===== src/rtl/bit_serial_adder_ctrl.sv =====
// ---------------------------------------------------------------------------
// bit_serial_adder_ctrl
//
// Purpose:
//   Integer add/subtract unit for the Tomasulo execution stage, built around
//   a single shared 1-bit full adder. It performs a WIDTH-bit operation
//   LSB first, one bit per clock. It accepts one operation at a time from
//   the reservation station and holds the tagged result until the CDB
//   arbiter grants it.
//
// Ports:
//   clk        in   1      clock, all state on rising edge
//   rst_n      in   1      asynchronous active-low reset
//   flush      in   1      synchronous squash of any in-flight/held op
//   in_valid   in   1      operation offered
//   in_ready   out  1      unit can accept (IDLE only)
//   in_a       in   WIDTH  operand A
//   in_b       in   WIDTH  operand B
//   in_sub     in   1      0: A+B, 1: A-B (A + ~B + 1)
//   in_tag     in   TAG_W  destination tag
//   out_valid  out  1      result held for CDB
//   out_ready  in   1      CDB grant; result consumed on out_valid&out_ready
//   out_sum    out  WIDTH  result
//   out_cout   out  1      carry out of MSB (sub: 1 = no borrow)
//   out_ovf    out  1      signed overflow
//   out_tag    out  TAG_W  tag of result
//   busy       out  1      state != IDLE
// ---------------------------------------------------------------------------
module bit_serial_adder_ctrl #(
    parameter int WIDTH = 32,
    parameter int TAG_W = 6
) (
    input  logic             clk,
    input  logic             rst_n,
    input  logic             flush,
    input  logic             in_valid,
    output logic             in_ready,
    input  logic [WIDTH-1:0] in_a,
    input  logic [WIDTH-1:0] in_b,
    input  logic             in_sub,
    input  logic [TAG_W-1:0] in_tag,
    output logic             out_valid,
    input  logic             out_ready,
    output logic [WIDTH-1:0] out_sum,
    output logic             out_cout,
    output logic             out_ovf,
    output logic [TAG_W-1:0] out_tag,
    output logic             busy
);

    localparam int              CNT_W    = $clog2(WIDTH);
    localparam logic [CNT_W-1:0] CNT_LAST = CNT_W'(WIDTH - 1);

    typedef enum logic [1:0] {
        ST_IDLE,
        ST_RUN,
        ST_DONE
    } state_t;

    state_t r_state;
    state_t w_next;

    // Operand / sequencing registers
    logic [WIDTH-1:0] r_a;
    logic [WIDTH-1:0] r_b;        // already conditionally inverted for subtract
    logic [TAG_W-1:0] r_tag;
    logic             r_carry;
    logic [CNT_W-1:0] r_cnt;
    logic [WIDTH-1:0] r_shift;

    // Result registers: separate from the shift register so the presented
    // result never moves while a later op is being computed.
    logic [WIDTH-1:0] r_sum;
    logic             r_cout;
    logic             r_ovf;
    logic [TAG_W-1:0] r_out_tag;

    // FSM control strobes
    logic w_accept;
    logic w_step;
    logic w_last;

    // Shared full adder
    logic w_fa_a;
    logic w_fa_b;
    logic w_fa_s;
    logic w_fa_co;

    // ------------------------------------------------------------------
    // State register
    // ------------------------------------------------------------------
    always_ff @(posedge clk or negedge rst_n) begin
        if (!rst_n) begin
            r_state <= ST_IDLE;
        end else begin
            r_state <= w_next;
        end
    end

    // ------------------------------------------------------------------
    // Next-state and control outputs. flush overrides everything, so no
    // accept/step strobe can fire in a flush cycle.
    // ------------------------------------------------------------------
    always_comb begin
        w_next    = r_state;
        w_accept  = 1'b0;
        w_step    = 1'b0;
        w_last    = 1'b0;
        in_ready  = 1'b0;
        out_valid = 1'b0;
        busy      = 1'b1;

        case (r_state)
            ST_IDLE: begin
                in_ready = 1'b1;
                busy     = 1'b0;
            end
            ST_DONE: begin
                out_valid = 1'b1;
            end
            default: ;
        endcase

        if (flush) begin
            w_next = ST_IDLE;
        end else begin
            case (r_state)
                ST_IDLE: begin
                    if (in_valid) begin
                        w_accept = 1'b1;
                        w_next   = ST_RUN;
                    end
                end
                ST_RUN: begin
                    w_step = 1'b1;
                    if (r_cnt == CNT_LAST) begin
                        w_last = 1'b1;
                        w_next = ST_DONE;
                    end
                end
                ST_DONE: begin
                    if (out_ready) begin
                        w_next = ST_IDLE;
                    end
                end
                default: begin
                    w_next = ST_IDLE;
                end
            endcase
        end
    end

    // ------------------------------------------------------------------
    // The one and only adder on the data path
    // ------------------------------------------------------------------
    always_comb begin
        w_fa_a  = r_a[r_cnt];
        w_fa_b  = r_b[r_cnt];
        w_fa_s  = w_fa_a ^ w_fa_b ^ r_carry;
        w_fa_co = (w_fa_a & w_fa_b) | (w_fa_a & r_carry) | (w_fa_b & r_carry);
    end

    // ------------------------------------------------------------------
    // Datapath registers
    // ------------------------------------------------------------------
    always_ff @(posedge clk or negedge rst_n) begin
        if (!rst_n) begin
            r_a       <= '0;
            r_b       <= '0;
            r_tag     <= '0;
            r_carry   <= 1'b0;
            r_cnt     <= '0;
            r_shift   <= '0;
            r_sum     <= '0;
            r_cout    <= 1'b0;
            r_ovf     <= 1'b0;
            r_out_tag <= '0;
        end else if (w_accept) begin
            r_a     <= in_a;
            r_b     <= in_b ^ {WIDTH{in_sub}};
            r_tag   <= in_tag;
            r_carry <= in_sub;
            r_cnt   <= '0;
        end else if (w_step) begin
            // Sum bits enter at the MSB; after WIDTH steps bit 0 holds the LSB.
            r_shift <= {w_fa_s, r_shift[WIDTH-1:1]};
            r_carry <= w_fa_co;
            if (w_last) begin
                r_sum     <= {w_fa_s, r_shift[WIDTH-1:1]};
                r_cout    <= w_fa_co;
                // r_carry is the carry into the MSB at this point.
                r_ovf     <= r_carry ^ w_fa_co;
                r_out_tag <= r_tag;
            end else begin
                r_cnt <= r_cnt + CNT_W'(1);
            end
        end
    end

    assign out_sum  = r_sum;
    assign out_cout = r_cout;
    assign out_ovf  = r_ovf;
    assign out_tag  = r_out_tag;

endmodule


===== config.mk =====
export PLATFORM = ihp-sg13g2
export DESIGN_NAME = bit_serial_adder_ctrl
export DESIGN_NICKNAME = d
export VERILOG_FILES = /design/src/rtl/bit_serial_adder_ctrl.sv
export SDC_FILE = /design/constraint.sdc
export NUM_CORES = 1
export LEC_CHECK = 0
export ABC_AREA = 1
export BUFFER_PORTS_ARGS = -buffer_cell sg13g2_buf_1
export CORE_MARGIN = 24
export CORE_UTILIZATION = 40
export CTS_BUF_LIST = sg13g2_buf_8
export CTS_CLUSTER_DIAMETER = 60
export DETAILED_ROUTE_END_ITERATION = 10
export GPL_TIMING_DRIVEN = 1
export PLACE_DENSITY_LB_ADDON = 0.1
export SETUP_SLACK_MARGIN = 0.02
export SLEW_MARGIN = 10
export SYNTH_ARGS = -nofsm -noshare
export SYNTH_HDL_FRONTEND = slang
export SYNTH_SLANG_ARGS = --single-unit

===== constraint.sdc =====
create_clock -name clk -period 2 [get_ports clk]
set_input_delay 0.2 -clock clk [delete_from_list [all_inputs] [get_ports clk]]
set_output_delay 0.2 -clock clk [all_outputs]
set_load 0.005 [all_outputs]

# After elaboration in Yosys (flattened, before gate mapping)

Index checks and enable logic that the tools add are counted.

Register bits: 150
Input port bits: 76
Word-level logic and storage cells: 61

$add $sub $neg: 1
Magnitude comparators: 1
Eq/ne operators: 7
Mux-type cells: 25
Bitwise logic cells: 10
Reductions and logical operators: 6

Operator list:

| kind                                                                 | number |
|---|---|
| 32-bit bitwise XOR                                                   | 1 |
| 1-bit two-way mux                                                    | 15 |
| 5-bit two-way mux                                                    | 3 |
| 1-bit binary-select mux with 5-bit select                            | 2 |
| 3-bit inequality test, second input constant                         | 3 |
| 2-bit two-way mux                                                    | 4 |
| 5-bit by 6-bit < comparator with 1-bit output, second input constant | 1 |
| 2-bit case mux with 3 select lines                                   | 1 |
| 3-bit AND reduction                                                  | 2 |
| 5-bit by 1-bit adder with 5-bit output, second input constant        | 1 |
| 5-bit == test, second input constant                                 | 1 |
| 2-bit AND reduction                                                  | 2 |
| 1-bit bitwise AND                                                    | 3 |
| 1-bit bitwise XOR                                                    | 3 |
| 2-bit by 1-bit == test with 1-bit output, second input constant      | 1 |
| 2-bit == test, second input constant                                 | 1 |
| 2-bit logical NOT                                                    | 1 |
| 2-bit inequality test, second input constant                         | 1 |
| 1-bit bitwise OR                                                     | 2 |
| 2-bit nonzero test                                                   | 1 |
| 1-bit NOT                                                            | 1 |

# Depth between registers and ports, before layout

Gate-level depths: netlist of run 1.

Depth in word-level cells: 7
Depth in mapped cells: 15

# Least setup slack after synthesis of run 1

No wires, ideal clock.

Kind: reg-to-reg
Start point: register r_cnt[0]
End point: register r_sum[30], in the netlist out_sum[30]
Library setup time: 0.122 ns
Arrival: 1.033 ns
Path slack: 0.845 ns
Cell stages (with the launch flop): 12
Path buffers: 4
Period minus slack after synthesis: 1.155 ns
Cell sequence: dfrbpq_1 buf_16 buf_8 nand2_1 nor3_2 inv_2 nor2_2 inv_1 nor2_2 buf_8 buf_8 mux2_1

Longest elaborated chain between the ends: 5

RTL lines:

| item                                 | RTL line | text |
|---|---|---|
| start, declared                      | 68       | `logic [CNT_W-1:0] r_cnt;` |
| start signal, assigned               | 195      | `r_cnt <= r_cnt + CNT_W'(1);` |
| 5-bit == test                        | 136      | `if (r_cnt == CNT_LAST) begin` |
| 1-bit two-way mux                    | 136      |  |
| 1-bit two-way mux                    | 127      | `case (r_state)` |
| 1-bit two-way mux                    | 124      | `if (flush) begin` |
| 3-bit AND reduction (no source line) | --       |  |
| end signal, assigned                 | 189      | `r_sum <= {w_fa_s, r_shift[WIDTH-1:1]};` |
| end, declared                        | 73       | `logic [WIDTH-1:0] r_sum;` |

No other way between the ends.
A chain may end at the register's enable or synchronous reset.

# Worst setup path after layout of run 1

Start point: register r_cnt[0]
End point: register r_sum[31], in the netlist out_sum[31]

Longest elaborated chain between the ends: 5
Elaborated cells on any way between the ends: 11
Classes of those cells: 1 x eq/ne; 7 x mux; 2 x bitwise; 1 x reduce/logical

RTL lines:

| item |
|---|
| branches (longest 5 deep; another with 1-bit binary-select mux with 5-bit select) |

Parallel ways; which one is timed is not known. The select of a mux whose other input is x is not followed.

==> flow_summary.yaml, run 1 <==
synth:
  synthCells: 737
  synth_seq_cells: 149
  syn_area_per_cell_um2: 17.30
  syn_area_um2: 12750
  synth_top_area_cell: "dfrbpq_1"
  syn-num-nets: 813
  synthTopCellsByArea: "dfrbpq_1 (57%), nand2_1 (6.7%), o21ai_1 (5.7%)"
  ys_types: 29
  yosysSeqAreaShare_pct: 57.23
  synth_top_area_share_pct: 57.23
  synth-warning-count: 1
power_and_ir_drop:
  power_switching_share_pct: 19.85
  p_leak_nw: 1091
  seq_power_share_pct: 56.9
  power_frac_comb_pct: 12.0
  cellPowerDensity_nw_per_um2: 591.9
  switching_power_mw: 1.743
  p_clk_share_pct: 31.1
  internal_power_mw: 7.036
  max-vdd-ir-drop_mv: 5.839
worst_setup_path:
  cp.required_ns: 2.19
  path_cells: "buf_1 -> nor2_2 -> nand3_1 -> nand3_1 -> nand2b_1 -> nand2_1 -> nand3_1 -> nand2_1 -> nand2_2 -> nand3_1 -> nand2_1"
  slowest_delay_ns: 0.30
  crit_path_frequent_cell: "nand3_1"
  cp.arrival_ns: 1.76
  path_delay_family: "simple AND/OR/NAND/NOR gates"
  end_kind: "flop"
  cp_slowest_cell: "dfrbpq_1"
  cp_max_fo: 8
  rrSetupSlack_ns: 0.42
  path_class: "flop to flop"
  crit_buf_inv: 1
  cp-start-kind: "flop"
timing:
  worst_pin_slew_ns: 0.2603
  setup_tns_ns: 0
  slew_viol_final: 0
  setup_violations: 0
  timing.final.crit_share_pct: 78.94
  max_freq_mhz: 633.4
  rsz0062_at_grt: "false"
  period_minus_slack_ns: 1.579
  drv_fanout: 1
  hold_viol_final: 0
  slew_headroom_pct: 89.62
  clock_skew_ns: 0.006727
global_routing:
  grt_pass1_vias: 5735
  antenna_found_initial: 0
  grt_pass1_wl_um: 37100
  grtUsageTotal_pct: 6.269
  grt_start_max_net_pins: 17
  grt_overflow_total: 0
die:
  core-area_um2: 31050
  pin_count: 119
  nWellTaps: 0
  chipHeight_um: 226.6
  chipWidth_um: 226.6
  rows: 46
  dieArea_um2: 51330
  initial_core_util_pct: 41.08
detailed_routing:
  drt_pass1_iterations: 4
  avgRoutedWirePerCell_um: 24.80
  vias: 5283
  via_per_inst: 5.509
  drc_errors: 0
  ant_nets: 0
  first_iter_violations: 198
  drt_wl_total_um: 23780
layout:
  stdcell_count: 959
  layout-drive-gt1-share_pct: 7.821
  fin_nets: 1026
  seq_area_um2: 7299
  nFillCells: 1851
  multiInputGateArea_um2: 4313
  syn2layout_area_growth_pct: 16.30
  num_antenna_cells: 0
  utilization_pct: 47.77
placement:
  dp_cells: 899
  globalplace.congestion: 0.5465
  port_buffers: 118
  dp_hpwl_um: 18940
outcome:
  status: "finished, violations left"
  violations: "max-fanout violations"
clock_tree:
  cts_num_sinks: 149
  clkLatencyLatePin_ns: 0.30
  numCtsBuffers: 49
  ctsResizeCount: 0
  post-cts-setup-buffers: 0
  cts.clk_slew.worst_paths_ns: 0.03
  cts_root_buf: "buf_8"
  cts_hold_buf: 0
  htreeDepth: 5
  clock_path_buffers: 3
  cts_tree: "done"
run:
  maxCapViolCount: 0
min_path:
  hold_path_class: "input port to flop"
==> per-stage QoR <==
stage / setup slack, ns / power [mW] / instance area, um^2 / hold slack [ns]
4_1_cts: 0.4192 / 8.845 / 14830 / 0.04657
3_3_place_gp: 0.4604 / 6.069 / 13620 / 0.2753
5_1_grt: 0.2592 / 9.174 / 14830 / 0.04160
2_1_floorplan: 0.8454 / 5.784 / 12750 / 0.2653
3_5_place_dp: 0.4198 / 6.093 / 13620 / 0.2761
6_report: 0.4212 / 8.780 / 14830 / 0.06807
==> final timing paths <==
path,from,endpoint,depth (start not counted)
worst min register to register,r_b[16],r_b[16],2
worst min-delay path,out_ready,r_state[1],2
worst max-delay path,r_cnt[0],out_sum[31],11
max in group asynchronous,rst_n,out_sum[26],3
worst max register to register,r_cnt[0],out_sum[31],11
min in group asynchronous,rst_n,r_b[8],1
==> cells in the mapped netlist (all sizes together) <==
master,number
a21o,1
a21oi,69
a221oi,1
a22oi,1
buf,46
dfrbpq,149
inv,77
mux2,22
nand2,124
nand2b,21
nand3,31
nand3b,1
nor2,73
nor2b,5
nor3,4
o21ai,80
xnor2,32
==> sequential cells by signal, summed over array words and instances (netlist names) <==
register and count:
out_sum 32, r_a 32, r_b 32, r_shift 31
out_tag 6, r_tag 6, r_cnt 5, r_state 2
out_cout 1, out_ovf 1, r_carry 1
==> power by group through the flow <==
stage	Clock, mW	Combinational (mW)	Sequential, mW
after floorplan	0	0.834	4.95
after global placement	0	1.05	5.02
after detailed placement	0	1.06	5.03
after CTS	2.77	1.07	5.00
after global routing	2.91	1.21	5.05
final	2.73	1.06	4.99
==> cells by family (layout without fill, tap and decap cells) <==
family,count (synthesis),count (layout),synth area share (%)
mux,22,22,3.130
xor+xnor,32,32,3.642
flops,149,149,57.23
buf+inv,123,345,8.949
simple gates,259,259,16.10
compound gates,152,152,10.94
==> metal layers <==
metal / vias up / share of wire (%) / track usage, % / wire, um
Metal5: - / 0 / 0 / 0
Metal4: 0 / 0.61 / 0.02562 / 144
Metal3: 30 / 46 / 10.28 / 10820
Metal2: 2336 / 54 / 15.29 / 12810
Metal1: 2917 / - / - / -
==> layout make-up <==
cell class                      instances  area share [%]
Multi-Input combinational cell        465           29.08
Clock buffer                           49           7.792
Inverter                               77           3.168
Clock inverter                         11          0.4037
Sequential cell                       149           49.21
Timing Repair Buffer                  208           10.35
==> layout by cell type, fill, tap and decap left out <==
master	n
inv_1	83
o21ai_1	80
nor3_2	2
nand3b_1	1
inv_4	1
inv_16	1
a221oi_1	1
buf_1	202
nand2_2	7
nor2_1	68
a21o_1	1
buf_2	5
a22oi_1	1
buf_8	50
inv_8	1
a21oi_1	68
nor2b_1	5
dfrbpq_1	149
inv_2	2
nand3_1	31
mux2_1	22
nor3_1	2
nor2_2	5
a21oi_2	1
xnor2_1	32
nand2_1	117
nand2b_1	21
Power figures use the tool's default switching activity.
==> run 2, diff against run 1 <==
clock period = 1.6 ns   (was 2 ns; I/O delays follow)
==> run 2 against run 1 <==
Clock power increased by 26%. Maximum frequency increased by 10%. Non-clock buffer count increased by 5. The run still ends with max-fanout violations unresolved. Clock skew decreased by 0.0029 ns. Largest cell class unchanged. Clock-buffer cell count unchanged.
==> flow_summary.yaml, run 2 (same netlist as run 1, synthesis figures left out) <==
outcome:
  status: "finished, violations left"
  violations: "max-fanout violations"
detailed_routing:
  avgRoutedWirePerCell_um: 25.25
  metal4WireLength_um: 127
  via_per_inst: 5.524
  first_iter_violations: 177
  drt_wl_total_um: 24340
  vias: 5325
  drc_errors: 0
  drt_pass1_iterations: 4
  wirelength_metal2_um: 13220
  ant_nets: 0
  wl_metal3_um: 10990
layout:
  stdcell_count: 964
  fin_nets: 1031
  nFillCells: 1856
  final_common_cell: "buf_1"
  final_cell_mix: "buf_1 (195), dfrbpq_1 (148), nand2_1 (117), inv_1 (83), o21ai_1 (80)"
  num_antenna_cells: 0
  layout-drive-gt1-share_pct: 9.129
  syn2layout_area_growth_pct: 17.04
placement:
  dp_cells: 904
  dp_hpwl_um: 19350
  port_buffers: 118
  globalplace.congestion: 0.5317
clock_tree:
  htreeDepth: 5
  clkLatencyLatePin_ns: 0.30
  post-cts-setup-buffers: 0
  cts_tree: "done"
  cts_hold_buf: 0
  cts.clk_slew.worst_paths_ns: 0.03
  clock_path_buffers: 3
  numCtsBuffers: 49
  cts_num_sinks: 149
  cts_root_buf: "buf_8"
min_path:
  hold_depth: 3
  hold_path_class: "input port to flop"
  hold_end: "r_tag[3]"
  min_from: "in_tag[3]"
global_routing:
  grt_pass1_wl_um: 37890
  antenna_found_initial: 0
  grt_start_max_net_pins: 17
  grt_overflow_total: 0
  grtUsageTotal_pct: 6.397
  grt_pass1_vias: 5667
worst_setup_path:
  path_delay_family: "simple AND/OR/NAND/NOR gates"
  crit_buf_inv: 2
  cp_max_fo: 8
  path_cells: "buf_8 -> buf_2 -> nand2_1 -> o21ai_1 -> nand2_1 -> nand3_1 -> nand2_1 -> nand2_1 -> nand2_1 -> nand2_1 -> nand3_1 -> nand3_1 -> nand2_1"
  cp.required_ns: 1.78
  path_class: "flop to flop"
  r2r_end: "r_shift[31]"
  end_kind: "flop"
  slowest_delay_ns: 0.26
  cp_slowest_cell: "dfrbpq_1"
  reg2reg_from: "r_cnt[2]"
  cp-start-kind: "flop"
  crit_path_frequent_cell: "nand2_1"
  r2r_cells: 13
  cp.arrival_ns: 1.61
  rrSetupSlack_ns: 0.17
timing:
  clock_skew_ns: 0.003832
  setup_tns_ns: 0
  timing.final.crit_share_pct: 89.37
  rsz0062_at_grt: "false"
  slew_headroom_pct: 89.67
  max_freq_mhz: 699.4
  hold_viol_final: 0
  slew_viol_final: 0
  worst_pin_slew_ns: 0.2591
  drv_fanout: 1
  period_minus_slack_ns: 1.430
  setup_violations: 0
die:
  rows: 46
  chipHeight_um: 226.6
  pin_count: 119
  dieArea_um2: 51330
  core-area_um2: 31050
  chipWidth_um: 226.6
  initial_core_util_pct: 41.08
  nWellTaps: 0
power_and_ir_drop:
  max-vdd-ir-drop_mv: 9.113
  p_clk_share_pct: 31.1
  switching_power_mw: 2.211
  p_leak_nw: 1086
  internal_power_mw: 8.810
  power_switching_share_pct: 20.06
  seq_power_share_pct: 56.8
  cellPowerDensity_nw_per_um2: 738.3
  power_frac_comb_pct: 12.2
run:
  maxCapViolCount: 0
[run 2: metal layers]
| metal | share of wire (%) | GRT usage (%) |
|---|---|---|
| Metal2 | 54 | 15.70 |
| Metal4 | 0.52 | 0 |
| Metal5 | 0 | 0 |
| Metal3 | 45 | 10.43 |
[run 2: layout make-up]
type	instances	area, um^2	share of cell area [%]
clock buffers	49	1156	7.743
inverters	77	469.9	3.148
multi-input cells	465	4313	28.89
flip-flops and latches	149	7301	48.91
repair buffers	213	1628	10.90
clock inverters	11	59.88	0.4011
[run 2: power by group through the flow]
stage / combinational, mW / clock [mW] / sequential [mW]
after floorplan: 1.04 / 0 / 6.19
after global placement: 1.32 / 0 / 6.28
after detailed placement: 1.35 / 0 / 6.30
after CTS: 1.36 / 3.47 / 6.27
after global routing: 1.54 / 3.65 / 6.31
final: 1.34 / 3.43 / 6.26
[run 2: stage by stage]
| stage | worst slack [ns] | cell area (um^2) | util [%] | total power, mW | hold WS [ns] |
|---|---|---|---|---|---|
| global route | 0.03698 | 14930 | 48.08 | 11.50 | 0.006066 |
| global placement | 0.1498 | 13710 | 44.14 | 7.600 | 0.2724 |
| floorplan | 0.4454 | 12750 | - | 7.230 | 0.2410 |
| finish | 0.1701 | 14930 | 48.08 | 11.02 | 0.03316 |
| detailed placement | 0.1331 | 13710 | 44.14 | 7.644 | 0.2806 |
| CTS | 0.1058 | 14920 | 48.06 | 11.09 | 0.01038 |
[run 2: how the worst max path moves through the flow]
stage,slack (ns),startpoint,depth (start not counted),endpoint
2_1_floorplan,0.45,r_cnt[0],11,out_sum[30]
3_3_place_gp,0.15,r_cnt[2],13,r_shift[31]
3_5_place_dp,0.13,r_cnt[0],13,out_ovf
4_1_cts,0.11,r_cnt[0],11,r_shift[31]
5_1_grt,0.04,r_cnt[2],12,r_shift[31]
6_report,0.17,r_cnt[2],13,r_shift[31]
[run 2: what timing repair did]
item	in CTS	in global routing
endpoints found under the hold margin	0	0
resized for setup	0	3
endpoints found under the setup margin	0	5
[run 2: worst register-to-register path, stage delays in order (launching register included)]
cell,delay [ns]
dfrbpq_1,0.26
buf_8,0.13
buf_2,0.12
nand2_1,0.06
o21ai_1,0.08
nand2_1,0.11
nand3_1,0.06
nand2_1,0.07
nand2_1,0.05
nand2_1,0.05
nand2_1,0.07
nand3_1,0.12
nand3_1,0.07
nand2_1,0.06
==> run 3, diff against run 2 <==
==> constraint.sdc (replaced) <==
create_clock -name clk -period 1.6 [get_ports clk]
set_input_delay 0.08 -clock clk [delete_from_list [all_inputs] [get_ports clk]]
set_output_delay 0.08 -clock clk [all_outputs]
set_load 0.005 [all_outputs]
==> run 3 against run 2 <==
The run still ends with max-fanout violations unresolved. Register-to-register slack better by 0.06 ns. Sequential share of layout area down 3.6 points. Clock skew up 0.0068 ns. Design area up 7.9%. Critical path depth down 1. Non-clock buffer count up 72. Sequential power about the same. Wire length up 3.9%. Die area unchanged. Via count up 4.9%. First-iteration DRC count up 15%.
==> flow_summary.yaml, run 3 (same netlist as run 1, synthesis figures left out) <==
outcome:
  status: "finished, violations left"
  violations: "max-fanout violations"
timing:
  clock_skew_ns: 0.01066
  max_freq_mhz: 730.0
  rsz0062_at_grt: "false"
  worst_pin_slew_ns: 0.2857
  period_minus_slack_ns: 1.370
  setup_violations: 0
  fin_hold_ws_ns: 0.06179
  hold_viol_final: 0
  slew_headroom_pct: 88.61
  timing.final.crit_share_pct: 85.61
  slew_viol_final: 0
  drv_fanout: 1
  worst_slack_ns: 0.2302
  setup_tns_ns: 0
worst_setup_path:
  end_kind: "flop"
  path_class: "flop to flop"
  cp-start-kind: "flop"
  cp_slowest_cell: "dfrbpq_2"
  slowest_delay_ns: 0.24
  reg2reg_from: "r_cnt[2]"
  path_cells: "buf_1 -> buf_2 -> a21oi_1 -> o21ai_1 -> nand3_1 -> nand2_1 -> nor2b_1 -> a21oi_1 -> nor2_2 -> nand2_1 -> nand2_2 -> o21ai_1"
  rrSetupSlack_ns: 0.23
  crit_buf_inv: 2
  r2r_end: "r_carry"
  r2r_cells: 12
  cp_max_fo: 8
  cp.arrival_ns: 1.55
  path_delay_family: "simple AND/OR/NAND/NOR gates"
  cp.required_ns: 1.78
placement:
  port_buffers: 118
  placed_area_um2: 13690
  dp_hpwl_um: 19260
  dp_cells: 903
  globalplace.congestion: 0.5394
  dp_slack_ns: 0.09595
min_path:
  hold_depth: 4
  min_from: "flush"
  hold_path_class: "input port to flop"
  hold_end: "r_state[1]"
power_and_ir_drop:
  power_mw: 11.11
  max-vdd-ir-drop_mv: 7.889
  p_leak_nw: 1043
  cellPowerDensity_nw_per_um2: 689.8
global_routing:
  grt_pass1_vias: 6091
  use_metal4_pct: 0
  grt_pass1_wl_um: 39430
  grt_overflow_total: 0
  antenna_found_initial: 0
  grtUsageTotal_pct: 6.583
  metal3_usage_pct: 11.11
  grt_start_max_net_pins: 17
  grtUsagemetal2_pct: 15.68
  busiest_layer: "Metal2"
layout:
  fin_nets: 1103
  num_antenna_cells: 0
  utilization_pct: 51.86
  layout-drive-gt1-share_pct: 8.398
  final_common_cell: "buf_1"
  final_cell_mix: "buf_1 (198), dfrbpq_1 (147), nand2_1 (117), inv_1 (83), o21ai_1 (80)"
  syn2layout_area_growth_pct: 26.25
  stdcell_count: 1036
  nFillCells: 1758
  postLayoutCellArea_um2: 16100
run:
  maxCapViolCount: 0
die:
  chipHeight_um: 226.6
  rows: 46
  dieArea_um2: 51330
  pin_count: 119
  nWellTaps: 0
  initial_core_util_pct: 41.08
  chipWidth_um: 226.6
  core-area_um2: 31050
clock_tree:
  htreeDepth: 5
  cts_root_buf: "buf_8"
  cts_tree: "done"
  cts.clk_slew.worst_paths_ns: 0.03
  cts_num_sinks: 149
  numCtsBuffers: 49
  clkLatencyLatePin_ns: 0.31
  clock_path_buffers: 3
detailed_routing:
  avgRoutedWirePerCell_um: 24.40
  ant_nets: 0
  via_per_inst: 5.390
  drt_pass1_iterations: 4
  drt_wl_total_um: 25280
  vias: 5584
  first_iter_violations: 204
  drc_errors: 0
[run 3: timing repair]
action                                  4_1_cts  5_1_grt
endpoints found under the setup margin        0        9
resized for setup                             0        3
hold buffers                                 67        4
setup buffers                                 0        2
hold endpoints to repair                     67        4
[run 3: routing by layer]
layer / wire length [um] / share of wire (%)
Metal5: 21 / 0.083
Metal4: 149 / 0.59
Metal3: 11500 / 45
Metal2: 13610 / 54
[run 3: how the worst max path moves through the flow]
stage	start	to	slack (ns)	cells past startpoint
after CTS	r_cnt[0]	out_sum[31]	0.09	11
after global placement	r_cnt[0]	r_shift[31]	0.16	11
after global routing	r_cnt[2]	out_sum[31]	0.07	12
after floorplan	r_cnt[0]	out_sum[30]	0.45	11
after detailed placement	r_cnt[0]	out_sum[31]	0.1	11
final	r_cnt[2]	r_carry	0.23	12
[run 3: tightest hold or removal path, delay by kind of cell]
kind	cells	cell delay, ns
AOI/OAI and AO/OA	1	0.05
and+or+nand+nor	1	0.04
buffers and inverters	2	0.14
[run 3: cell type report]
type                       count  area (um^2)  area share [%]
timing repair buffer         285         2800           17.39
sequential                   149         7303           45.36
clock inverter                11        59.88          0.3719
inverter                      77        469.9           2.919
clock buffer                  49         1156           7.178
multi-input combinational    465         4313           26.79
[run 3: power breakdown]
group,switching [mW],internal [mW]
combinational,0.775,0.655
sequential,0.273,5.99
clock,1.16,2.26
total,2.21,8.90
